<file path="config.mk">
export PLATFORM = asap7
export DESIGN_NAME = dac_scan_sequencer
export DESIGN_NICKNAME = d
export VERILOG_FILES = /design/src/rtl/dac_scan_sequencer.sv
export SDC_FILE = /design/constraint.sdc
export NUM_CORES = 1
export LEC_CHECK = 0
export BUFFER_PORTS_ARGS = -buffer_cell BUFx3_ASAP7_75t_R
export CAP_MARGIN = 10
export CORE_MARGIN = 2.5
export CORE_UTILIZATION = 30
export CORNER = BC
export DETAILED_ROUTE_END_ITERATION = 12
export SLEW_MARGIN = 20
export SYNTH_ARGS = -nofsm -noshare
export SYNTH_HDL_FRONTEND = slang
export SYNTH_SLANG_ARGS = --single-unit
export TNS_END_PERCENT = 20
</file>
<file path="constraint.sdc">
# times in ps, capacitances in fF
create_clock -name Clk -period 570 [get_ports Clk]
set_input_delay 28.5 -clock Clk [delete_from_list [all_inputs] [get_ports Clk]]
set_output_delay 28.5 -clock Clk [all_outputs]
set_load 1 [all_outputs]
</file>
<file path="src/rtl/dac_scan_sequencer.sv">
// Steps DAC1 from StartCode to StopCode with DAC2 held fixed. Each step is a load, a settle wait and a StepReady/StepAck handshake.
// Every load request is a one-cycle DacLoadStart, and an abort never cuts a DAC transfer short.
module dac_scan_sequencer #(
    parameter int LOAD_TIMEOUT = 4096
) (
    input  logic        Clk,
    input  logic        reset_n,
    input  logic        ScanStart,
    input  logic        ScanAbort,
    input  logic [11:0] StartCode,
    input  logic [11:0] StopCode,
    input  logic [11:0] StepSize,
    input  logic [11:0] FixedDac2Code,
    input  logic [15:0] SettleCycles,
    input  logic        StepAck,
    input  logic        DacLoadDone,
    output logic [11:0] Dac1Data,
    output logic [11:0] Dac2Data,
    output logic [1:0]  LoadDacSelect,
    output logic        DacLoadStart,
    output logic        StepReady,
    output logic [11:0] CurrentCode,
    output logic        ScanBusy,
    output logic        ScanDone,
    output logic        ScanError
);
    localparam int TW = $clog2(LOAD_TIMEOUT + 1);

    typedef enum logic [2:0] {
        IDLE, LOAD, WAIT_LOAD, SETTLE, STEP_READY, NEXT, DONE
    } state_t;

    state_t      state, stateNext;
    logic [11:0] curCode, stopReg, stepReg, dac2Reg;
    logic [15:0] settleReg, settleCnt;
    logic [TW-1:0] timer;
    logic [1:0]  loadSel;
    logic        abortPending, scanErrorR;
    logic        startInvalid, timeoutHit, sumOver;
    logic [12:0] nextSum;

    assign startInvalid = (StepSize == 12'd0) || (StartCode > StopCode);
    assign timeoutHit   = (timer == TW'(LOAD_TIMEOUT - 1));
    // 13-bit sum so a step past 4095 reads as "beyond StopCode" instead of wrapping
    assign nextSum      = {1'b0, curCode} + {1'b0, stepReg};
    assign sumOver      = nextSum > {1'b0, stopReg};

    always_ff @(posedge Clk or negedge reset_n) begin
        if (!reset_n) begin
            state <= IDLE;
        end else begin
            state <= stateNext;
        end
    end

    always_comb begin
        stateNext = state;
        case (state)
            IDLE:       if (ScanStart && !startInvalid) stateNext = LOAD;
            LOAD:       stateNext = WAIT_LOAD;
            WAIT_LOAD: begin
                if (DacLoadDone) begin
                    if (abortPending || ScanAbort) stateNext = IDLE;
                    else if (settleReg == 16'd0)   stateNext = STEP_READY;
                    else                           stateNext = SETTLE;
                end else if (timeoutHit) begin
                    stateNext = IDLE;
                end
            end
            SETTLE: begin
                if (ScanAbort)                    stateNext = IDLE;
                else if (settleCnt == settleReg)  stateNext = STEP_READY;
            end
            STEP_READY: begin
                if (ScanAbort)     stateNext = IDLE;
                else if (StepAck)  stateNext = NEXT;
            end
            NEXT: begin
                if (ScanAbort)     stateNext = IDLE;
                else if (sumOver)  stateNext = DONE;
                else               stateNext = LOAD;
            end
            DONE:       stateNext = IDLE;
            default:    stateNext = IDLE;
        endcase
    end

    always_ff @(posedge Clk or negedge reset_n) begin
        if (!reset_n) begin
            curCode      <= '0;
            stopReg      <= '0;
            stepReg      <= '0;
            dac2Reg      <= '0;
            settleReg    <= '0;
            settleCnt    <= '0;
            timer        <= '0;
            loadSel      <= '0;
            abortPending <= 1'b0;
            scanErrorR   <= 1'b0;
        end else begin
            scanErrorR <= 1'b0;
            case (state)
                IDLE: begin
                    if (ScanStart) begin
                        if (startInvalid) begin
                            scanErrorR <= 1'b1;
                        end else begin
                            curCode   <= StartCode;
                            stopReg   <= StopCode;
                            stepReg   <= StepSize;
                            dac2Reg   <= FixedDac2Code;
                            settleReg <= SettleCycles;
                            loadSel   <= 2'b11;
                        end
                    end
                end
                LOAD: begin
                    timer        <= TW'(1);
                    abortPending <= ScanAbort;
                end
                WAIT_LOAD: begin
                    timer     <= timer + TW'(1);
                    settleCnt <= 16'd1;
                    if (ScanAbort) abortPending <= 1'b1;
                    if (!DacLoadDone && timeoutHit) scanErrorR <= 1'b1;
                end
                SETTLE: settleCnt <= settleCnt + 16'd1;
                NEXT: begin
                    if (!ScanAbort && !sumOver) begin
                        curCode <= nextSum[11:0];
                        loadSel <= 2'b01;
                    end
                end
                default: ;
            endcase
        end
    end

    assign Dac1Data      = curCode;
    assign Dac2Data      = dac2Reg;
    assign CurrentCode   = curCode;
    assign LoadDacSelect = loadSel;
    assign DacLoadStart  = (state == LOAD);
    assign StepReady     = (state == STEP_READY);
    assign ScanBusy      = (state != IDLE);
    assign ScanDone      = (state == DONE);
    assign ScanError     = scanErrorR;

endmodule

</file>
Word-level counts from Yosys, hierarchy flattened

Cells that the tools add are included.

Output and inout bits: 43
Word-level logic and storage cells: 81
Register bits: 100

Reduce and logical (&&, ||, !) cells: 20
Magnitude comparators: 2
Multiplexer cells: 28
$add $sub $neg: 3
Bitwise logic cells: 1
Eq/ne operators: 16

Operator list:

| cell                                                  | number |
|---|---|
| two-way mux 12 bit                                    | 3 |
| two-way mux 3 bit                                     | 11 |
| one-hot mux 16 bit (2 select lines)                   | 1 |
| one-hot mux 13 bit (2 select lines)                   | 1 |
| one-hot mux 12 bit (2 select lines)                   | 1 |
| one-hot mux 3 bit (6 select lines)                    | 1 |
| adder 16 x 1 -> 16 bit, second input constant         | 1 |
| equality test 16 bit                                  | 1 |
| logical NOT 16 bit                                    | 1 |
| adder 12 x 12 -> 13 bit                               | 1 |
| adder 13 x 1 -> 13 bit, second input constant         | 1 |
| equality test 13 x 12 -> 1 bit, second input constant | 1 |
| greater-than comparator 13 x 12 -> 1 bit              | 1 |
| greater-than comparator 12 bit                        | 1 |
| logical NOT 12 bit                                    | 1 |
| inequality test 2 bit, second input constant          | 5 |
| equality test 3 bit, second input constant            | 3 |
| inequality test 3 bit, second input constant          | 3 |
| AND reduction 4 bit                                   | 2 |
| equality test 3 x 2 -> 1 bit, second input constant   | 2 |
| two-way mux 2 bit                                     | 3 |
| nonzero test 2 bit                                    | 3 |
| logical NOT 1 bit                                     | 4 |
| two-way mux 1 bit                                     | 4 |
| 10 further kinds                                      | 14 |

Depth between registers and ports, before layout

Gate-level depths: netlist of run 1.

Depth in word-level cells: 6
Mapped depth: 13
Mapped depth without buffers: 12

Worst setup path after synthesis of run 1

Ideal clock, no wire load.

Kind: register -> register
Start point: register stepReg[0]
End point: register curCode[3], in the netlist CurrentCode[3]
Library setup time: 14.7 ps
Setup slack: 216.2 ps
Cell stages (with the launch flop): 14
Period minus slack after synthesis: 353.8 ps
Arrival: 339.1 ps
Path through: DFFASRHQNx1 > NOR2x1 > FAx1 > OAI21x1 > AO221x1 > AND3x1 > AO221x1 > XNOR2x2 > XNOR2x1 > AND4x1 > AOI211x1 > NOR2x1 > BUFx3 > OA21x2

Word-level cells in the longest chain between the ends: 6
Elaborated cells on any way between the ends: 8

Ends and longest elaborated chain:

| item                                     | RTL line | source |
|---|---|---|
| from (decl)                              | 34       | `logic [11:0] curCode, stopReg, stepReg, dac2Reg;` |
| from (signal assigned)                   | 110      | `stepReg <= StepSize;` |
| adder 12 x 12 -> 13 bit *                | 45       | `assign nextSum = {1'b0, curCode} + {1'b0, stepReg};` |
| greater-than comparator 13 x 12 -> 1 bit | 46       | `assign sumOver = nextSum > {1'b0, stopReg};` |
| logical NOT 1 bit                        | 129      | `if (!ScanAbort && !sumOver) begin` |
| logical AND 1 bit                        | 129      |  |
| inequality test 2 bit (no source line)   | --       |  |
| AND reduction 4 bit (no source line)     | --       |  |
| to (signal assigned)                     | 108      | `curCode <= StartCode;` |
| to (signal assigned)                     | 130      | `curCode <= nextSum[11:0];` |
| to (decl)                                | 34       |  |

Mark *: on every way between the ends. The rest lies on a longest branch, timed or not. The select of a mux whose other input is x is not followed.
A chain may end at the register's enable or synchronous reset.

Worst setup path in the final report of run 1

Start point: register stepReg[0]
End point: register curCode[11], in the netlist CurrentCode[11]

The elaborated chain is that of the path after synthesis.

==> metrics.md, run 1 <==
| Metric | Value |
|---|---|
| Outcome | `completed` |
| Synth top area share | `39.3%` |
| Number of antenna diodes | `0` |
| Total congestion overflow | `0` |
| PortBufs | `112` |
| Compound-Gate Fraction of Synth Area | `around 22%` |
| Clock sinks | `100` |
| Synth warn | `1` |
| Synth area leaders | `DFFASRHQNx1 39%, AO21x1 8.4%, NOR2x1 7.0%` |
| Full die area | `526 µm²` |
| Placer Congestion | `0.550` |
| Yosys top cell by area | `DFFASRHQNx1` |
| Floorplan die height | `22.9 µm` |
| Commonest cells after routing, fill and taps aside | `113 x BUFx3, 111 x BUFx2, 100 x DFFASRHQNx1, 100 x TIEHIx1, 94 x INVx1` |
| Crit path required time | `roughly 600 ps` |
| FFs w/ async S/R, synth | `100%` |
| Maxcap violations | `0` |
| Worst-path clk slew | `between 20 and 25 ps` |
| Clock latency at the later pin of the worst-skew pair | `52 ps` |
| Post-synthesis simple-gate area fraction | `about a fifth` |
| TritonCTS Buffers | `9` |
| Cells after Synth | `~700` |
| CP Capture Type | `flip-flop` |
| Crit path arrival time | `437 ps` |
| Post-CTS sizing | `0` |
| DRT Pass-1 Iters | `4` |
| Syn_area_per_cell | `about 0.13 µm²` |
| Cell depth of the worst hold path | `4` |
| Post-Syn Area | `96.4 µm²` |
| Setup repair after global routing missed its margin | `false` |
| Worst R2R Setup Slack | `172 ps` |
| Hold endpoint | `CurrentCode[10]$_DFFE_PN0P_` |
| Setup Buffers After CTS | `0` |
| CTS root buf | `BUFx4` |
| Placeable Area | `about 310 µm²` |
| Ys flop type | `DFFASRHQNx1` |
| Static leakage | `62.9 nW` |
| First-pass GRT wire length | `approximately 3600 µm` |
| Fmax achieved | `around 2.5 GHz` |
| Tot Pwr | `0.00191 W` |
| R2r endpoint | `CurrentCode[11]$_DFFE_PN0P_` |
| WL/cell | `roughly 2 µm` |
| TNS Setup | `0 ps` |
| Post-synthesis adder-cell area fraction | `~1.3%` |
| Largest family of logic cells by synthesized area | `compound AO/OA/AOI/OAI gates` |
| Row Count | `between 60 and 70` |
| Most common cell after layout, fill and taps aside | `BUFx3` |
| DRT iter0 DRCs | `241` |
| Nets | `about 1100` |
| Crit start category | `flip-flop` |
| Fin crit period | `398 ps` |
| Max-slew violations | `0` |
| Worst Path Max Fanout | `15` |
| Max Root-Sink Buffers | `2` |
| Max VDD drop | `~3.6 mV` |
| Post-synthesis xor/xnor area fraction | `roughly 8.7%` |
| #FFs+latches synth | `100` |
| DP HPWL | `between 1500 and 2000 µm` |
| WL final | `about 2300 µm` |
| Worst r2r src | `stepReg[0]$_DFFE_PN0P_` |
| Final hold violations | `0` |
| DRC violations left | `0` |
| Max_slew headroom | `a little under half` |
| Cells on worst reg2reg path | `13` |
| Worst-margin pin slew | `176 ps` |
| Post-route ant nets | `0` |
| Post-route cell area | `around 120 µm²` |
| Tcrit/Tclk final | `69.9%` |
| Vias in the first global route | `~6800` |
| CTS H-tree lvls | `3` |
| I/O Pins | `between 100 and 150` |
| Final setup vio count | `0` |
| Initial core utilization | `30.7%` |
| Synth cell types | `39` |
| Area grow syn2layout | `26.6%` |
| Post-place instance area | `112 µm²` |
| Kind of critical path | `flip-flop to flip-flop` |
| Hold Crit Start | `StartCode[10]` |
| Share of cells above drive strength 1 | `36.7%` |
| Hold Slack | `just under 4 ps` |
| Overall global routing resource usage | `between 5 and 6%` |
| Sequential fraction of the synthesis area | `about two fifths` |
| Largest net degree at the start of global routing | `roughly 110` |
| TritonCTS clock tree | `done` |
| Via count | `around 7500` |
| Worst hold path class | `primary input to flip-flop` |
| Pwr/cell area | `roughly 16000 nW/µm²` |
| Final Skew | `4.94 ps` |
| Vias per std cell | `6.55` |
| Chip width | `approximately 23 µm` |
layout make-up:
cell class / count / area (µm²)
fill: 1539 / 192
multi-input combinational: 477 / 50.9
sequential: 100 / 37.9
timing repair buffer: 227 / 18.8
tie: 100 / 4.37
inverter: 94 / 4.11
tap: 130 / 3.79
clock buffer: 11 / 1.33
clock inverter: 5 / 0.933
power by group:
part / internal, W / leakage, nW / switching, W
sequential: 0.000386 / 11.2 / 0.000150
combinational: 0.000659 / 50.2 / 0.000547
clock: 0.0000652 / 1.46 / 0.000101
total: 0.00111 / 62.9 / 0.000798
registers in the layout (all words and copies together), names as in the netlist:
register,count
settleReg,16
timer,13
settleCnt,16
ScanError,1
abortPending,1
LoadDacSelect,2
CurrentCode,12
stopReg,12
stepReg,12
Dac2Data,12
state,3
kinds of logic (layout without fill, tap and decap cells):
kind of cell	Yosys count	count (layout)
other	1	100
buffers and inverters	140	337
and+or+nand+nor	216	216
adders and majority gates	9	9
DFF	100	100
AOI/OAI and AO/OA	200	200
xor gates and xnor gates	52	52
how the worst max path moves through the flow:
stage          cells after the start  slack, ps                           to                   start
6_report                          13        172  CurrentCode[11]$_DFFE_PN0P_  stepReg[0]$_DFFE_PN0P_
2_1_floorplan                     13        216   CurrentCode[3]$_DFFE_PN0P_  stepReg[0]$_DFFE_PN0P_
3_3_place_gp                      13        182   CurrentCode[3]$_DFFE_PN0P_  stepReg[0]$_DFFE_PN0P_
4_1_cts                           13        174  CurrentCode[11]$_DFFE_PN0P_  stepReg[0]$_DFFE_PN0P_
5_1_grt                           13        158  CurrentCode[11]$_DFFE_PN0P_  stepReg[0]$_DFFE_PN0P_
3_5_place_dp                      13        177   CurrentCode[3]$_DFFE_PN0P_  stepReg[0]$_DFFE_PN0P_
metrics by stage:
stage	setup WS, ps	util (%)	cells
2_1_floorplan	216	-	817
5_1_grt	158	38.9	1144
6_report	172	38.9	1144
4_1_cts	174	38.9	1143
3_3_place_gp	182	35.4	1015
3_5_place_dp	177	35.6	1017
cell usage after synthesis, types with 9 or more instances:
cell type    count
AND2x2          19
AND3x1          21
AND4x1          13
AO21x1          93
BUFx2           40
DFFASRHQNx1    100
INVx1           94
NAND2x1         28
NOR2x1          77
OA21x2          23
OAI21x1         22
OR2x2            9
OR3x1           27
OR4x1           13
XNOR2x2         35
XOR2x2          13
layer usage:
metal	wire length (µm)	GRT usage [%]	share of wire (%)
M5	103	1.85	4.4
M2	962	12.0	41
M7	0	0	0
M4	219	2.24	9.4
M6	0	0	0
M3	1050	9.65	45
critical path: stages, from the launching register on:
cell and delay, ps:
DFFASRHQNx1 59, NOR2x1 21, FAx1 30, OAI21x1 17
AO221x1 30, AND3x1 18, AO221x1 26, XNOR2x2 29
XNOR2x1 19, AND4x1 24, AOI211x1 14, BUFx3 24
NOR2x1 42, AO21x2 27
repair_timing:
item / in CTS / in global routing
setup endpoints to repair: 0 / 0
hold buffers: 110 / 1
hold endpoints to repair: 75 / 1
Note: power is estimated with default switching activity, not from simulation.
==> run 2: changes to the inputs <==
- ABC_AREA: unset -> 1
- clock period: 570 -> 360 ps (I/O delays scaled with it)
==> metrics.md, run 2 <==
| Metric | Value |
|---|---|
| Outcome | `completed` |
| Full die area | `583 µm²` |
| CTS root buf | `BUFx4` |
| Worst-path clk slew | `28 ps` |
| Share of cells above drive strength 1 | `between 30% and 40%` |
| Hold Crit Start | `StopCode[7]` |
| Placer Congestion | `between 0.5 and 0.6` |
| Post-route cell area | `137 µm²` |
| Vias per std cell | `roughly 6.4` |
| FFs w/ async S/R, synth | `between 90% and 100%` |
| Number of antenna diodes | `0` |
| Max_slew headroom | `roughly 60%` |
| Fin crit period | `approximately 340 ps` |
| DRT iter0 DRCs | `164` |
| CTS H-tree lvls | `3` |
| Initial core utilization | `roughly 30%` |
| TNS Setup | `0 ps` |
| Post-Syn Area | `110 µm²` |
| Chip width | `about 24 µm` |
| TritonCTS Buffers | `9` |
| Hold Slack | `3.33 ps` |
| Total congestion overflow | `0` |
| Crit path required time | `between 300 and 400 ps` |
| Most common cell after layout, fill and taps aside | `INVx1` |
| Largest net degree at the start of global routing | `75` |
| DRT Pass-1 Iters | `4` |
| TritonCTS clock tree | `done` |
| Worst hold path class | `primary input to flip-flop` |
| Ys flop type | `DFFASRHQNx1` |
| Yosys top cell by area | `DFFASRHQNx1` |
| Max VDD drop | `about 6.2 mV` |
| Regs by FF count | `settleCnt x16, settleReg x16, timer x13` |
| Setup Buffers After CTS | `0` |
| Final setup vio count | `0` |
| Worst Path Max Fanout | `14` |
| Tcrit/Tclk final | `a little over nine tenths` |
| Syn_area_per_cell | `about 0.13 µm²` |
| CP Capture Type | `flip-flop` |
| Final hold violations | `0` |
| Placeable Area | `360 µm²` |
| Maxcap violations | `0` |
| Crit start category | `flip-flop` |
| Post-route ant nets | `0` |
| Count leader, synth | `INVx1` |
| Synth cell types | `42` |
| Static leakage | `between 70 and 80 nW` |
| Synth warn | `1` |
| WL final | `~2800 µm` |
| Row Count | `70` |
| Kind of critical path | `flip-flop to flip-flop` |
| Sequential fraction of the synthesis area | `around 34%` |
| Via count | `about 8500` |
| Most frequent cells after synthesis | `170 x INVx1, 100 x DFFASRHQNx1, 99 x NOR2x1, 86 x AO21x1, 69 x NAND2x1` |
| Clock sinks | `100` |
| WL/cell | `2.06 µm` |
| Floorplan die height | `24.2 µm` |
| Synth top area share | `between 30 and 40%` |
| Fillers | `roughly 1800` |
| Max Root-Sink Buffers | `2` |
| First-pass GRT wire length | `about 4300 µm` |
| Cells after Synth | `880` |
| Synth area leaders | `DFFASRHQNx1 34%, NOR2x1 7.9%, AO21x1 6.8%` |
| PortBufs | `between 100 and 150` |
| Post-CTS sizing | `0` |
| Worst-margin pin slew | `roughly 130 ps` |
| Crit path arrival time | `~380 ps` |
| DP HPWL | `around 2200 µm` |
| I/O Pins | `113` |
| Vias in the first global route | `about 8000` |
| #FFs+latches synth | `100` |
| Clock latency at the later pin of the worst-skew pair | `between 50 and 60 ps` |
| Post-place instance area | `between 100 and 150 µm²` |
| Nets | `between 1000 and 1500` |
| DRC violations left | `0` |
| Setup repair after global routing missed its margin | `false` |
| Commonest cells after routing, fill and taps aside | `170 x INVx1, 118 x BUFx2, 117 x BUFx3, 100 x DFFASRHQNx1, 100 x TIEHIx1` |
| Pwr/cell area | `roughly 23000 nW/µm²` |
| CP startpoint | `CurrentCode[1]$_DFFE_PN0P_` |
| Area grow syn2layout | `24.3%` |
| Final Skew | `about 6.6 ps` |
| Fmax achieved | `between 2 and 3 GHz` |
| Overall global routing resource usage | `under 10%` |
| Max-slew violations | `0` |
| Worst r2r src | `CurrentCode[1]$_DFFE_PN0P_` |
-- run 2: changes by cell type after synthesis, moves of 22 or more --
cell,delta
NAND2x1,+41
OAI21x1,+37
NOR2x1,+22
INVx1,+76
OR3x1,-22
XNOR2x2,-31
-- run 2: cells by family (layout without fill, tap and decap cells) --
group / count (synthesis) / after routing / synth area share (%)
and+or+nand+nor: 295 / 295 / 27.6
AOI/OAI and AO/OA: 230 / 230 / 22.5
buffers and inverters: 219 / 437 / 10.2
DFF: 100 / 100 / 34.4
xor gates and xnor gates: 33 / 33 / 4.86
adders and majority gates: 2 / 2 / 0.305
other: 1 / 100 / 0.0397
-- run 2: layout make-up --
class	count	area [µm²]	share of cell area, %
Inverter	182	8.15	5.96
Tie cell	100	4.37	3.20
Clock inverter	5	0.671	0.490
Timing Repair Buffer	239	19.4	14.2
Multi-Input combinational cell	560	60.9	44.5
Sequential cell	100	37.9	27.7
Clock buffer	11	1.27	0.927
Tap cell	140	4.08	2.98
-- run 2: metal layers --
layer | wire, µm | global-route usage [%] | share of wire, % | vias to the layer above
M1 | - | - | - | 3334
M2 | 1030 | 12.5 | 38 | 4683
M3 | 1330 | 11.4 | 48 | 409
M4 | 294 | 2.41 | 11 | 73
M5 | 94 | 1.58 | 3.4 | 0
M6 | 0 | 0 | 0 | 0
M7 | 0 | 0 | 0 | -
-- run 2: what timing repair did --
item,4_1_cts,5_1_grt
setup endpoints to repair,0,0
hold endpoints to repair,87,0
hold buffers,118,0
-- run 2: power breakdown --
part	internal, W	switching [W]	total [W]
Sequential	0.000570	0.000166	0.000736
Clock	0.0000967	0.000160	0.000256
Combinational	0.000893	0.00123	0.00212
-- run 2: stage by stage --
| stage | instances | worst slack, ps | power [W] | util (%) |
|---|---|---|---|---|
| 3_3_place_gp | 1203 | 29.2 | 0.00279 | 35.0 |
| 6_report | 1337 | 20.4 | 0.00311 | 38.0 |
| 5_1_grt | 1337 | 2.85 | 0.00325 | 38.0 |
| 3_5_place_dp | 1203 | 26.4 | 0.00281 | 35.0 |
| 2_1_floorplan | 979 | 40.7 | 0.00250 | - |
| 4_1_cts | 1337 | 21.4 | 0.00313 | 38.0 |
-- run 2: final timing paths --
path	cells after the start	endpoint	slack, ps
max in group asynchronous	4	stepReg[7]$_DFFE_PN0P_	312
min reg2reg	1	abortPending$_DFFE_PN0P_	40
min	5	stopReg[7]$_DFFE_PN0P_	3
min in group asynchronous	4	timer[5]$_DFFE_PN0P_	4
max	17	CurrentCode[11]$_DFFE_PN0P_	20
max reg2reg	17	CurrentCode[11]$_DFFE_PN0P_	20
-- run 2: worst max-delay path, stage by stage (launching register included) --
cell and delay, ps:
DFFASRHQNx1 51, INVx2 19, FAx1 34, INVx1 12, NAND2x1 16, NOR2x1 10
OAI21x1 20, NOR2x1 22, OAI21x1 15, NAND2x1 9, NAND2x1 15, NOR3x1 15
NOR2x1 11, OAI21x1 9, AOI21x1 10, BUFx3 28, OAI21x1 14, NAND2x2 11
==> run 3: changes to the inputs <==
- MAX_ROUTING_LAYER: unset -> M5
==> metrics.md, run 3 (synthesis gave the netlist of run 2 again) <==
| Metric | Value |
|---|---|
| Placeable Area | `360 µm²` |
| Crit path arrival time | `roughly 380 ps` |
| DP HPWL | `2150 µm` |
| Worst hold path class | `primary input to asynchronous set/reset pin` |
| Final hold violations | `0` |
| Chip width | `between 20 and 25 µm` |
| DRT Pass-1 Iters | `2` |
| Area grow syn2layout | `24.7%` |
| Hold-fix buffer count after cts | `between 100 and 150` |
| CTS H-tree lvls | `3` |
| TritonCTS clock tree | `done` |
| Floorplan die height | `~24 µm` |
| Full die area | `583 µm²` |
| Post-route ant nets | `0` |
| First-pass GRT wire length | `between 4000 and 5000 µm` |
| Top Metal Used | `M5` |
| Largest net degree at the start of global routing | `75` |
| Worst-path clk slew | `25 ps` |
| Kind of critical path | `flip-flop to flip-flop` |
| Share of cells above drive strength 1 | `31.2%` |
| Clock sinks | `100` |
| Final WS setup | `between 15 and 20 ps` |
| Pwr/cell area | `about 23000 nW/µm²` |
| WL/cell | `~2.0 µm` |
| M3 wire length | `1350 µm` |
| Overall global routing resource usage | `7.37%` |
| WL final | `~2700 µm` |
| TNS Setup | `0 ps` |
| Commonest cells after routing, fill and taps aside | `170 x INVx1, 118 x BUFx2, 117 x BUFx3, 100 x DFFASRHQNx1, 100 x TIEHIx1` |
| Worst-margin pin slew | `~140 ps` |
| Final Skew | `~5 ps` |
| Max VDD drop | `around 6.3 mV` |
| TritonCTS Buffers | `9` |
| Setup repair after global routing missed its margin | `false` |
| CP Capture Type | `flip-flop` |
| Nets | `about 1300` |
| Placer Congestion | `between 0.6 and 0.7` |
| Maxcap violations | `0` |
| CTS root buf | `BUFx4` |
| Row Count | `70` |
| PortBufs | `roughly 110` |
| Fmax achieved | `about 3 GHz` |
| DRT iter0 DRCs | `roughly 180` |
| Fin crit period | `342 ps` |
| WL M4 | `about 250 µm` |
| Total congestion overflow | `0` |
| Max_slew headroom | `57.8%` |
| Max Root-Sink Buffers | `2` |
| DRT M2 WL | `1050 µm` |
| Number of antenna diodes | `0` |
| Clock latency at the later pin of the worst-skew pair | `~53 ps` |
| Setup Buffers After CTS | `0` |
| Vias in the first global route | `7818` |
| Static leakage | `roughly 72 nW` |
| Via count | `~8300` |
| Tot Pwr | `between 0.003 and 0.004 W` |
| Worst Path Max Fanout | `13` |
| DRC violations left | `0` |
| I/O Pins | `~110` |
| Post-CTS sizing | `0` |
| Initial core utilization | `30.5%` |
| Vias per std cell | `6.24` |
| Outcome | `completed` |
| Regs by FF count | `settleCnt x16, settleReg x16, timer x13` |
| Crit path required time | `slightly below 400 ps` |
| Dpl ws | `between 20 and 30 ps` |
| Max-slew violations | `0` |
| Most common cell after layout, fill and taps aside | `INVx1` |
| Crit start category | `flip-flop` |
| Tcrit/Tclk final | `between 90% and 100%` |
| Final setup vio count | `0` |
-- run 3: worst paths after layout --
check,from,to,slack (ps),cells past startpoint
min in group Clk,StepSize[11],stepReg[11]$_DFFE_PN0P_,2,4
max,CurrentCode[1]$_DFFE_PN0P_,CurrentCode[0]$_DFFE_PN0P_,18,17
min,reset_n,stopReg[10]$_DFFE_PN0P_,2,4
max reg2reg,CurrentCode[1]$_DFFE_PN0P_,CurrentCode[0]$_DFFE_PN0P_,18,17
min reg2reg,abortPending$_DFFE_PN0P_,abortPending$_DFFE_PN0P_,40,1
max in group asynchronous,reset_n,stopReg[6]$_DFFE_PN0P_,311,4
-- run 3: metal layers --
layer	vias to the layer above	GRT usage (%)
M7	-	-
M6	0	-
M5	0	1.35
M4	65	2.23
M3	362	11.6
M2	4587	12.3
M1	3335	-
-- run 3: cell type report --
type | count | area [µm²]
Clock buffer | 10 | 1.15
Clock inverter | 6 | 1.22
Fill cell | 1827 | 223
Inverter | 182 | 8.15
Multi-Input combinational cell | 560 | 60.9
Sequential cell | 100 | 37.9
Tap cell | 140 | 4.08
Tie cell | 100 | 4.37
Timing Repair Buffer | 239 | 19.4
-- run 3: critical path: stages (launching register included) --
cell and delay [ps]:
DFFASRHQNx1 51, INVx2 19, FAx1 35, INVx1 12, NAND2x1 16, NOR2x1 10, OAI21x1 20, NOR2x1 23
OAI21x1 20, NAND2x1 12, INVx1 10, AOI21x1 9, NAND2x1 12, AOI21x1 10, OAI21x1 12, BUFx6f 26
NAND3x2 11, NAND2x2 9
-- run 3: power breakdown --
group	switching [W]	internal, W
sequential	0.000166	0.000570
combinational	0.00123	0.000892
clock	0.000169	0.0000942
total	0.00156	0.00156
-- run 3: through the flow --
stage,instance area (µm²),util [%],hold WS [ps],instances
3_5_place_dp,126,35.0,26.0,1203
2_1_floorplan,114,-,1.10,979
3_3_place_gp,126,35.0,26.9,1203
5_1_grt,137,38.1,0.128,1337
4_1_cts,137,38.1,0.293,1336
6_report,137,38.1,2.01,1337
